<file path="config.mk">
export PLATFORM = asap7
export DESIGN_NAME = sync_set_clear_bank
export DESIGN_NICKNAME = d
export VERILOG_FILES = /design/src/rtl/sync_bank_pkg.sv /design/src/rtl/sync_set_clear_reg.sv /design/src/rtl/sync_set_clear_bank.sv
export SDC_FILE = /design/constraint.sdc
export NUM_CORES = 1
export LEC_CHECK = 0
export ABC_AREA = 1
export CAP_MARGIN = 20
export CORE_ASPECT_RATIO = 0.75
export CORE_UTILIZATION = 45
export CORNER = TC
export CTS_CLUSTER_SIZE = 20
export DETAILED_ROUTE_END_ITERATION = 8
export DONT_BUFFER_PORTS = 1
export SYNTH_ARGS = -nofsm -noshare
export SYNTH_HDL_FRONTEND = slang
export SYNTH_SLANG_ARGS = --single-unit
</file>
<file path="constraint.sdc">
# times in ps, capacitances in fF
create_clock -name clock -period 326 [get_ports clock]
set_input_delay 65.2 -clock clock [delete_from_list [all_inputs] [get_ports clock]]
set_output_delay 65.2 -clock clock [all_outputs]
set_load 10 [all_outputs]
</file>
<file path="src/rtl/sync_bank_pkg.sv">
// Shared types and helpers for the synchronous set/clear register bank.
// Holds the control FSM state type and the hold-off counter width function.
package sync_bank_pkg;

    typedef enum logic [1:0] {
        RESET = 2'd0,
        HOLD  = 2'd1,
        RUN   = 2'd2
    } state_t;

    // Counter must hold values up to HOLD_CYCLES and never collapse to zero width.
    function automatic int cnt_width(input int hold_cycles);
        int w;
        w = $clog2(hold_cycles + 1);
        if (w < 1) begin
            return 1;
        end else begin
            return w;
        end
    endfunction

endpackage

</file>
<file path="src/rtl/sync_set_clear_reg.sv">
// One channel register: synchronous global clear, then clear > preset > load > hold
// while enabled, plus a registered flag marking a change of value.
module sync_set_clear_reg
    import sync_bank_pkg::*;
#(
    parameter int               WIDTH        = 8,
    parameter logic [WIDTH-1:0] CLEAR_VALUE  = {WIDTH{1'b0}},
    parameter logic [WIDTH-1:0] PRESET_VALUE = {WIDTH{1'b1}}
) (
    input  logic             clock,
    input  logic             clear,
    input  logic             enable,
    input  logic             ch_clear,
    input  logic             ch_preset,
    input  logic             ch_load,
    input  logic [WIDTH-1:0] data,
    output logic [WIDTH-1:0] q,
    output logic             changed
);

    logic [WIDTH-1:0] q_r;
    logic [WIDTH-1:0] q_next_s;
    logic             changed_r;

    // Per-channel command priority, applied only while the bank is running.
    always_comb begin
        q_next_s = q_r;
        if (enable) begin
            if (ch_clear) begin
                q_next_s = CLEAR_VALUE;
            end else if (ch_preset) begin
                q_next_s = PRESET_VALUE;
            end else if (ch_load) begin
                q_next_s = data;
            end else begin
                q_next_s = q_r;
            end
        end else begin
            q_next_s = q_r;
        end
    end

    // Value register and change flag; global clear overrides every command.
    always_ff @(posedge clock) begin
        if (clear) begin
            q_r       <= CLEAR_VALUE;
            changed_r <= (q_r != CLEAR_VALUE);
        end else begin
            q_r       <= q_next_s;
            changed_r <= (q_next_s != q_r);
        end
    end

    assign q       = q_r;
    assign changed = changed_r;

endmodule

</file>
<file path="src/rtl/sync_set_clear_bank.sv">
// Bank of CHANNELS clear/preset/load registers behind a reset -> hold-off -> run
// control FSM; channel commands take effect only once ready is already high.
module sync_set_clear_bank
    import sync_bank_pkg::*;
#(
    parameter int               WIDTH        = 8,
    parameter int               CHANNELS     = 4,
    parameter int               HOLD_CYCLES  = 4,
    parameter logic [WIDTH-1:0] CLEAR_VALUE  = {WIDTH{1'b0}},
    parameter logic [WIDTH-1:0] PRESET_VALUE = {WIDTH{1'b1}}
) (
    input  logic                      clock,
    input  logic                      clear,
    input  logic [CHANNELS-1:0]       ch_clear,
    input  logic [CHANNELS-1:0]       ch_preset,
    input  logic [CHANNELS-1:0]       ch_load,
    input  logic [CHANNELS*WIDTH-1:0] data,
    output logic [CHANNELS*WIDTH-1:0] q,
    output logic [CHANNELS-1:0]       changed,
    output logic                      ready
);

    localparam int               CNT_W       = cnt_width(HOLD_CYCLES);
    localparam logic [CNT_W-1:0] HOLD_LAST   = CNT_W'((HOLD_CYCLES > 0) ? (HOLD_CYCLES - 1) : 0);
    localparam state_t           AFTER_RESET = (HOLD_CYCLES == 0) ? RUN : HOLD;

    state_t           state_r;
    state_t           state_next_s;
    logic [CNT_W-1:0] cnt_r;
    logic [CNT_W-1:0] cnt_next_s;
    logic             ready_r;
    logic             accept_s;

    // Next-state and hold-off counter logic.
    always_comb begin
        state_next_s = state_r;
        cnt_next_s   = cnt_r;
        case (state_r)
            RESET: begin
                state_next_s = AFTER_RESET;
                cnt_next_s   = {CNT_W{1'b0}};
            end
            HOLD: begin
                cnt_next_s = cnt_r + CNT_W'(1);
                if (cnt_r == HOLD_LAST) begin
                    state_next_s = RUN;
                end else begin
                    state_next_s = HOLD;
                end
            end
            RUN: begin
                state_next_s = RUN;
            end
            default: begin
                state_next_s = RESET;
                cnt_next_s   = {CNT_W{1'b0}};
            end
        endcase
    end

    // State, counter and ready registers; clear has absolute priority.
    always_ff @(posedge clock) begin
        if (clear) begin
            state_r <= RESET;
            cnt_r   <= {CNT_W{1'b0}};
            ready_r <= 1'b0;
        end else begin
            state_r <= state_next_s;
            cnt_r   <= cnt_next_s;
            ready_r <= (state_next_s == RUN);
        end
    end

    // Commands are honoured only on edges where ready is already visible.
    assign accept_s = ready_r;
    assign ready    = ready_r;

    for (genvar i = 0; i < CHANNELS; i++) begin : g_chan
        sync_set_clear_reg #(
            .WIDTH       (WIDTH),
            .CLEAR_VALUE (CLEAR_VALUE),
            .PRESET_VALUE(PRESET_VALUE)
        ) u_reg (
            .clock    (clock),
            .clear    (clear),
            .enable   (accept_s),
            .ch_clear (ch_clear[i]),
            .ch_preset(ch_preset[i]),
            .ch_load  (ch_load[i]),
            .data     (data[i*WIDTH +: WIDTH]),
            .q        (q[i*WIDTH +: WIDTH]),
            .changed  (changed[i])
        );
    end

endmodule

</file>
After elaboration in Yosys (flattened, before gate mapping)
Index checks and enable logic that the tools add are counted.

Eq/ne operators: 8. Mux-type cells: 23. Add/subtract/negate cells: 1. Reductions and logical operators: 5.

Operators with widths (number): two-way mux 8 bit (16); != test 8 bit (4); nonzero test 8 bit (4); case mux 2 bit (3 select lines) (1); case mux 3 bit (2 select lines) (1); equality test 2 bit, second input constant (2); two-way mux 1 bit (4); adder 3 x 1 -> 3 bit, second input constant (1); equality test 3 x 2 -> 1 bit, second input constant (1); equality test 2 x 1 -> 1 bit, second input constant (1); logical NOT 2 bit (1); two-way mux 2 bit (1).

Flip-flop bits (word level): 42. Output and inout port bits: 37. Word-level logic and storage cells: 48.

Logic depth before layout (Yosys ltp)
Gate-level depths: netlist of run 1.

Depth in word-level cells: 6. Depth in mapped cells: 9.

Hierarchy
From an unflattened synthesis of run 1, not the netlist that was laid out.

Cell total of the unflattened synthesis: 455. Area total of the unflattened synthesis: 53.669 µm².

By module, submodules not included: sync_set_clear_reg (area an instance 12.480 µm², times used 4, cells each 107); sync_set_clear_bank (area an instance 3.747 µm², times used 1, cells each 27).

Worst setup path before layout of run 1
OpenSTA, ideal clock, no wires.

Kind: reg-to-reg. From: register g_chan[3].u_reg.q_r[4]. To: register g_chan[3].u_reg.changed_r. Slack: 72.6 ps. Stages on the path, launching flop included: 8. Data arrival time: 232.8 ps. Period minus slack after synthesis: 253.4 ps. Data required time: 305.4 ps. Buffers on the path: 0. Library setup time: 20.6 ps. Cells stage by stage: DFFHQNx1 > INVx1 > AOI21x1 > AOI21x1 > NAND2x1 > NAND3x1 > NOR3x1 > AOI21x1.

Longest elaborated chain between the ends: 6.

Ends and longest elaborated chain: start: declaration (line sync_set_clear_reg.sv:21) `logic [WIDTH-1:0] q_r;`; start signal: assignment (line sync_set_clear_reg.sv:49) `q_r <= q_next_s;`; two-way mux 8 bit (line sync_set_clear_reg.sv:33) `end else if (ch_load) begin`; two-way mux 8 bit (line sync_set_clear_reg.sv:31) `end else if (ch_preset) begin`; two-way mux 8 bit (line sync_set_clear_reg.sv:29) `if (ch_clear) begin`; two-way mux 8 bit (line sync_set_clear_reg.sv:28) `if (enable) begin`; != test 8 bit (line sync_set_clear_reg.sv:50) `changed_r <= (q_next_s != q_r);`; two-way mux 1 bit (*) (line sync_set_clear_reg.sv:45) `if (clear) begin`; end signal: assignment (line sync_set_clear_reg.sv:47) `changed_r <= (q_r != CLEAR_VALUE);`; end signal: assignment (line sync_set_clear_reg.sv:50); end: declaration (line sync_set_clear_reg.sv:23) `logic changed_r;`.

Every way passes the cells marked *; elsewhere a longest branch is shown, timed or not. A chain may end at the register's enable or synchronous reset.

==> flow_summary.yaml, run 1 <==
timing:
  worst_pin_slew_ps: 124
  maxSlewHeadroom_pct: 61.3
  whs_ps: 2.39
  finalSetupViolCount: 0
  setup_tns_ps: 0
  rsz0062_at_grt: "no"
  post-route-period-util_pct: 90.8
  fin_crit_ps: 296
  fmax_mhz: 3380
  final.setup_skew_ps: 3.15
  hold_viol_final: 0
  final-max-slew-violation-count: 0
global_route:
  track_usage_pct: 7.61
  grt-ovfl-total: 0
  grt_pass1_vias: 3205
  top_usage_layer: "M2"
  grt_pass1_wl_um: 1520
  grt_max_degree: 37
  grtUsagem4_pct: 4.09
  globalRoutem3Util_pct: 13.5
  grt.m2_usage_pct: 17.7
yosys:
  synth_ff_type: "DFFHQNx1"
  synth.area.top_cells: "DFFHQNx1 24%, OAI21x1 15%, NOR2x1 13%, NAND3x1 11%, AND2x2 8.3%"
  synth_common_cells: "74 x NOR2x1, 63 x OAI21x1, 47 x AND2x2"
  synth.net_count: 472
  yosys.area.top_type_share_pct: 24.2
  synth_cell_type_count: 23
  synth_area_per_cell_um2: 0.116
  netlist_instances: 426
  synth.most_common_cell: "NOR2x1"
  yosysTopAreaCell: "DFFHQNx1"
  synth_warnings: 1
  syn_area_um2: 49.4
  synth_seq_cells: 41
  synth-async-reset-ratio_pct: 0
  synth_seq_area_share_pct: 24.2
detailed_routing:
  drc_errors: 0
  viasPerCell: 6.90
  dr_wl_m3_um: 407
  antenna_left: 0
  avgRoutedWirePerCell_um: 1.95
  route.m4.wl_um: 115
  wl_um: 956
  m2Wirelength_um: 392
  vias: 3382
  drt_first_pass_iters: 3
  drtIter0Drc: 45
worst_setup_path:
  critPathRequiredTime_ps: 261
  critPathMaxFanout: 17
  r2r_slack_ps: 48
  cp_data_arrival_time_ps: 231
  cp-start-kind: "register"
  end_kind: "output port"
  worstSetupPathType: "register to output port"
power_and_ir_drop:
  power_leakage_nw: 48.7
  power_density_nw_per_um2: 5840
  peakVddDrop_uv: 3030
cells_and_area:
  area_growth_pct: 4.87
  drive_above_1_share_pct: 25.5
  nFillCells: 578
  n_antenna_cell: 0
  nNetsFinal: 469
  final_util_pct: 48.3
status:
  status: "finished clean"
clock_network:
  ctsResizeCount: 0
  cts_tree: "built"
  cts_max_path_buffers: 2
  ctsHtreeMaxLevel: 2
  clock_latency_ps: 58
  path_clk_slew_ps: 26
  cts-root-buf: "BUFx4"
  cts-buffers-inserted: 5
  cts_num_sinks: 41
die:
  die_area_um2: 156
  core_area_um2: 107
  io_pins: 83
  row_count: 33
  initial_utilization_pct: 46.0
  die_h_um: 11.1
  chipWidth_um: 14.1
placement:
  port_buffers: 0
  gp_congestion: 0.557
  hpwl_um: 722
min_path:
  min_path_type: "input pin to register"
job:
  max-cap-violations: 0
-- sequential cells by signal, summed over array words and instances (netlist names) --
signal / flops
cnt_r: 3
g_chan.u_reg.changed: 4
g_chan.u_reg.q: 32
state_r: 2
-- cell families (layout without fill, tap and decap cells) --
group / count (synthesis) / after routing / synth area share [%]
AOI/OAI and AO/OA: 117 / 117 / 26.4
DFF: 41 / 41 / 24.2
buffers and inverters: 75 / 73 / 8.86
and+or+nand+nor: 193 / 193 / 40.6
-- placed cells by master (no fill, tap or decap) --
cell type	n
AND3x1	4
OAI21x1	63
INVx3	3
INVx1	46
NOR3x1	4
BUFx3	7
AOI21x1	17
BUFx2	3
AND5x1	1
OA211x2	1
BUFx4f	1
AND2x2	47
NAND2x1	16
BUFx4	5
BUFx6f	2
AND4x1	8
DFFHQNx1	41
NOR2x2	4
INVx2	4
BUFx24	1
AO21x1	7
NAND3x1	34
OR3x1	1
NOR2x1	74
OA21x2	29
BUFx10	1
-- where the power goes --
part | total, mW | switching [mW] | internal (mW)
clock | 0.120 | 0.0550 | 0.0651
combinational | 0.0316 | 0.0187 | 0.0129
sequential | 0.151 | 0.00136 | 0.149
-- stage by stage --
step                      area (um^2)  worst slack (ps)  instances  power (mW)
after global placement           50.4              50.9        479       0.188
after global routing             51.8              20.0        490       0.311
after CTS                        51.8              29.3        490       0.305
after floorplan                  49.4              72.6        426       0.194
final                            51.8              30.0        490       0.302
after detailed placement         50.4              47.6        479       0.188
-- routing by layer --
metal | up-vias | share of wire, %
M1 | 1376 | -
M2 | 1779 | 41
M6 | 0 | 0
M3 | 175 | 43
M7 | - | 0
M5 | 0 | 4.2
M4 | 52 | 12
-- what timing repair did --
| item | CTS | global route |
|---|---|---|
| setup buffers | 0 | 0 |
| hold buffers | 3 | 0 |
| setup endpoints to repair | 0 | 0 |
| endpoints found under the hold margin | 2 | 0 |
-- path summary, 6_finish.rpt --
check              from                       to  depth (start not counted)
min reg2reg    cnt_r[1]                 cnt_r[1]                          2
max          state_r[1]                    ready                          2
max reg2reg  state_r[1]  g_chan[0].u_reg.changed                          8
min               clear     g_chan[0].u_reg.q[6]                          1
-- area by class of cell --
type	instances	area (um^2)	area share [%]
repair buffers	13	1.33	2.56
flip-flops and latches	41	12.0	23.1
well taps	66	1.92	3.72
inverters	52	2.39	4.62
multi-input cells	310	33.1	63.8
clock buffers	7	1.06	2.06
clock inverters	1	0.0729	0.141
-- critical path, stage by stage, from the launching register on --
cell,delay [ps]
DFFHQNx1,73
INVx3,44
BUFx10,46
No activity file was read; power rests on OpenSTA's default activity.
==> run 2, diff against run 1 <==
--- a/config.mk
+++ b/config.mk
@@ -13,6 +13,7 @@
 export CTS_CLUSTER_SIZE = 20
 export DETAILED_ROUTE_END_ITERATION = 8
 export DONT_BUFFER_PORTS = 1
+export REMOVE_ABC_BUFFERS = 1
 export SYNTH_ARGS = -nofsm -noshare
 export SYNTH_HDL_FRONTEND = slang
 export SYNTH_SLANG_ARGS = --single-unit
==> flow_summary.yaml, run 2 (same netlist as run 1, synthesis figures left out) <==
clock_network:
  cts-buffers-inserted: 5
  clock_latency_ps: 58
  cts-root-buf: "BUFx4"
  cts_num_sinks: 41
  path_clk_slew_ps: 26
  ctsHtreeMaxLevel: 2
  cts_tree: "built"
  ctsResizeCount: 0
  cts_max_path_buffers: 2
detailed_routing:
  dr_wl_m3_um: 407
  drt_first_pass_iters: 3
  route.m4.wl_um: 116
  drtIter0Drc: 104
  m2Wirelength_um: 410
  drc_errors: 0
  avgRoutedWirePerCell_um: 1.99
  antenna_left: 0
  viasPerCell: 6.80
  vias: 3358
  wl_um: 985
worst_setup_path:
  end_kind: "output port"
  cp_data_arrival_time_ps: 241
  critPathRequiredTime_ps: 261
  cp-start-kind: "register"
  critPathMaxFanout: 18
  worstSetupPathType: "register to output port"
timing:
  final.setup_skew_ps: 3.31
  fmax_mhz: 3260
  finalSetupViolCount: 0
  worst_pin_slew_ps: 124
  fin_crit_ps: 307
  rsz0062_at_grt: "no"
  hold_viol_final: 0
  maxSlewHeadroom_pct: 61.4
  final-max-slew-violation-count: 0
  post-route-period-util_pct: 94.0
cells_and_area:
  most-common-layout-cells: "74 x NOR2x1, 63 x OAI21x1, 47 x AND2x2, 46 x INVx1, 41 x DFFHQNx1"
  nNetsFinal: 473
  largest_reg_flops: 32
  area_growth_pct: 5.43
  drive_above_1_share_pct: 26.2
  fin_area_um2: 52.1
  n_antenna_cell: 0
  mostFrequentLayoutCell: "NOR2x1"
die:
  row_count: 33
  die_area_um2: 156
  initial_utilization_pct: 46.0
  core_area_um2: 107
  die_h_um: 11.1
  chipWidth_um: 14.1
  io_pins: 83
global_route:
  grt_pass1_wl_um: 1560
  grt-ovfl-total: 0
  track_usage_pct: 7.85
  grt_max_degree: 38
  grt_pass1_vias: 3238
placement:
  port_buffers: 0
  gp_congestion: 0.534
  hpwl_um: 751
  placed_cell_area_um2: 50.6
power_and_ir_drop:
  power_leakage_nw: 49.2
  p_sw_share_pct: 24.8
  p_switching_uw: 75.1
  p_seq_share_pct: 49.8
  comb_power_share_pct: 10.6
  power_density_nw_per_um2: 5810
  power.total_uw: 303
  peakVddDrop_uv: 2260
  power_frac_clock_pct: 39.6
  internal_power_uw: 227
min_path:
  min_path_type: "input pin to register"
status:
  status: "finished clean"
job:
  max-cap-violations: 0
run 2: changes by cell type in the layout (fill, tap and decap cells not counted):
cell / change
BUFx6f: +1
BUFx10: -1
BUFx2: +1
BUFx3: +3
run 2: what timing repair did:
| item | in CTS | in global routing |
|---|---|---|
| hold buffers | 1 | 3 |
| setup buffers | 0 | 0 |
| hold endpoints to repair | 1 | 3 |
run 2: area by class of cell:
class / instances / area [um^2]
clock buffer: 7 / 1.06
multi-input combinational: 310 / 33.1
sequential: 41 / 12.0
tap: 66 / 1.92
fill: 593 / 55.2
inverter: 52 / 2.39
timing repair buffer: 17 / 1.60
clock inverter: 1 / 0.0729
run 2: power groups by stage:
stage	Clock, mW	Combinational (mW)	Sequential, mW
after floorplan	0	0.0287	0.157
after CTS	0.123	0.0311	0.151
after global placement	0	0.0307	0.157
after detailed placement	0	0.0309	0.157
after global routing	0.126	0.0335	0.151
final	0.120	0.0320	0.151
run 2: worst paths after layout:
| kind | start | endpoint | slack, ps | cells after the start |
|---|---|---|---|---|
| max | state_r[1] | ready | 19 | 2 |
| min | clear | g_chan[2].u_reg.q[4] | 3 | 1 |
| max reg2reg | state_r[1] | g_chan[2].u_reg.changed | 50 | 8 |
| min reg2reg | cnt_r[1] | cnt_r[1] | 72 | 2 |
run 2: worst max-delay path: stages, from the launching register on:
cell and delay (ps):
DFFHQNx1 85, INVx3 50, BUFx6f 40
run 2: metrics by stage:
step                util (%)  setup TNS [ps]  hold slack, ps  setup slack (ps)  instances
floorplan                  -            -749            62.4             -67.3        403
global placement        47.2               0            65.7              49.9        482
detailed placement      47.2               0            66.0              47.4        482
CTS                     48.3               0           0.112              16.4        491
global route            48.5               0            3.11              10.9        494
finish                  48.5               0            3.33              19.4        494
run 2: metal layers:
metal  vias to the layer above  track usage, %  part of all wire [%]
M6                           0               0                     0
M7                           -               0                     0
M5                           0            2.61                   5.3
M3                         199            13.6                    41
M1                        1384               -                     -
M4                          48            4.30                    12
M2                        1727            18.1                    42
==> run 3, diff against run 2 <==
==> constraint.sdc (replaced) <==
# times in ps, capacitances in fF
create_clock -name clock -period 310 [get_ports clock]
set_input_delay 62 -clock clock [delete_from_list [all_inputs] [get_ports clock]]
set_output_delay 62 -clock clock [all_outputs]
set_load 10 [all_outputs]
==> flow_summary.yaml, run 3 (same netlist as run 1, synthesis figures left out) <==
placement:
  port_buffers: 0
  gp_congestion: 0.533
  hpwl_um: 736
  placed_cell_area_um2: 52.5
  place_ws_ps: 29.7
clock_network:
  cts-root-buf: "BUFx4"
  cts_tree: "built"
  path_clk_slew_ps: 26
  cts_max_path_buffers: 2
  cts-buffers-inserted: 5
  cts_num_sinks: 41
  ctsHtreeMaxLevel: 2
  clock_latency_ps: 58
die:
  row_count: 33
  io_pins: 83
  core_area_um2: 107
  initial_utilization_pct: 46.0
  die_area_um2: 156
  die_h_um: 11.1
  chipWidth_um: 14.1
timing:
  final.setup_skew_ps: 3.24
  hold_viol_final: 0
  worst_pin_slew_ps: 99.7
  post-route-period-util_pct: 91.9
  rsz0062_at_grt: "no"
  final.setup.worst_slack_ps: 25.3
  maxSlewHeadroom_pct: 68.8
  finalSetupViolCount: 0
  final-max-slew-violation-count: 0
  whs_ps: 7.22
  fin_crit_ps: 285
  fmax_mhz: 3510
detailed_routing:
  viasPerCell: 6.77
  wl_um: 981
  vias: 3472
  route.m4.wl_um: 82
  dr_wl_m3_um: 434
  avgRoutedWirePerCell_um: 1.91
  antenna_left: 0
  drt_first_pass_iters: 3
  m2Wirelength_um: 428
  drc_errors: 0
  drtIter0Drc: 45
worst_setup_path:
  r2r_slack_ps: 25
  worstSetupPathType: "register to register"
  cp-start-kind: "register"
  end_kind: "register"
  critPathMaxFanout: 8
  cp_data_arrival_time_ps: 330
  critPathRequiredTime_ps: 355
cells_and_area:
  n_antenna_cell: 0
  nNetsFinal: 492
  fin_area_um2: 53.6
  mostFrequentLayoutCell: "NOR2x1"
  largest_reg_flops: 32
  most-common-layout-cells: "74 x NOR2x1, 63 x OAI21x1, 47 x AND2x2, 46 x INVx1, 41 x DFFHQNx1"
  final_util_pct: 50.0
  drive_above_1_share_pct: 29.3
  area_growth_pct: 8.62
power_and_ir_drop:
  power_leakage_nw: 53.1
  power_density_nw_per_um2: 5720
  peakVddDrop_uv: 1930
global_route:
  grt-ovfl-total: 0
  grt_pass1_vias: 3436
  grt_max_degree: 33
  track_usage_pct: 7.93
  grt_pass1_wl_um: 1600
job:
  max-cap-violations: 0
min_path:
  min_path_type: "input pin to register"
status:
  status: "finished clean"
==> run 3: cell types whose count changed in the layout (fill, tap and decap cells not counted) <==
cell | previous run | this run
BUFx10 | 0 | 2
BUFx2 | 4 | 2
BUFx24 | 1 | 0
BUFx3 | 10 | 32
BUFx4f | 1 | 0
INVx3 | 3 | 1
INVx4 | 0 | 1
==> run 3: stage by stage <==
stage | cells | power (mW) | TNS [ps]
floorplan | 403 | 0.195 | -1337
global placement | 503 | 0.198 | 0
detailed placement | 503 | 0.198 | 0
CTS | 513 | 0.309 | 0
global route | 513 | 0.316 | 0
finish | 513 | 0.307 | 0
==> run 3: power breakdown <==
| part | internal (mW) | switching (mW) | leakage, nW |
|---|---|---|---|
| Combinational | 0.0134 | 0.0200 | 42.8 |
| Sequential | 0.157 | 0.00146 | 9.02 |
| Clock | 0.0594 | 0.0558 | 1.28 |
==> run 3: layer usage <==
| layer | global-route usage (%) | up-vias | part of all wire, % |
|---|---|---|---|
| M4 | 3.06 | 47 | 8.4 |
| M5 | 2.13 | 0 | 3.6 |
| M6 | 0 | 0 | 0 |
| M1 | - | 1422 | - |
| M3 | 14.7 | 162 | 44 |
| M7 | 0 | - | 0 |
| M2 | 18.9 | 1841 | 44 |
==> run 3: area by class of cell <==
type,count,area (um^2)
flip-flops and latches,41,12.0
inverters,52,2.41
well taps,66,1.92
fillers,604,53.7
clock buffers,8,0.991
multi-input cells,310,33.1
repair buffers,36,3.31
==> run 3: path summary, 6_finish.rpt <==
| check | startpoint | to | cells past startpoint |
|---|---|---|---|
| worst max-delay path | state_r[1] | g_chan[3].u_reg.changed | 9 |
| worst min register to register | cnt_r[1] | cnt_r[1] | 2 |
| worst max register to register | state_r[1] | g_chan[3].u_reg.changed | 9 |
| worst min-delay path | clear | g_chan[2].u_reg.q[3] | 1 |
==> run 3: timing repair <==
item,in CTS,in global routing
hold buffers,1,0
setup buffers,1,0
resized for setup,1,0
setup endpoints to repair,1,0
endpoints found under the hold margin,6,0
==> run 3: critical path, cell delays in order, from the launching register on <==
cell	delay, ps
DFFHQNx1	76
BUFx3	42
NOR2x2	38
INVx3	21
AOI21x1	18
INVx1	16
NAND3x1	12
NAND3x1	17
NOR2x1	16
AOI21x1	13
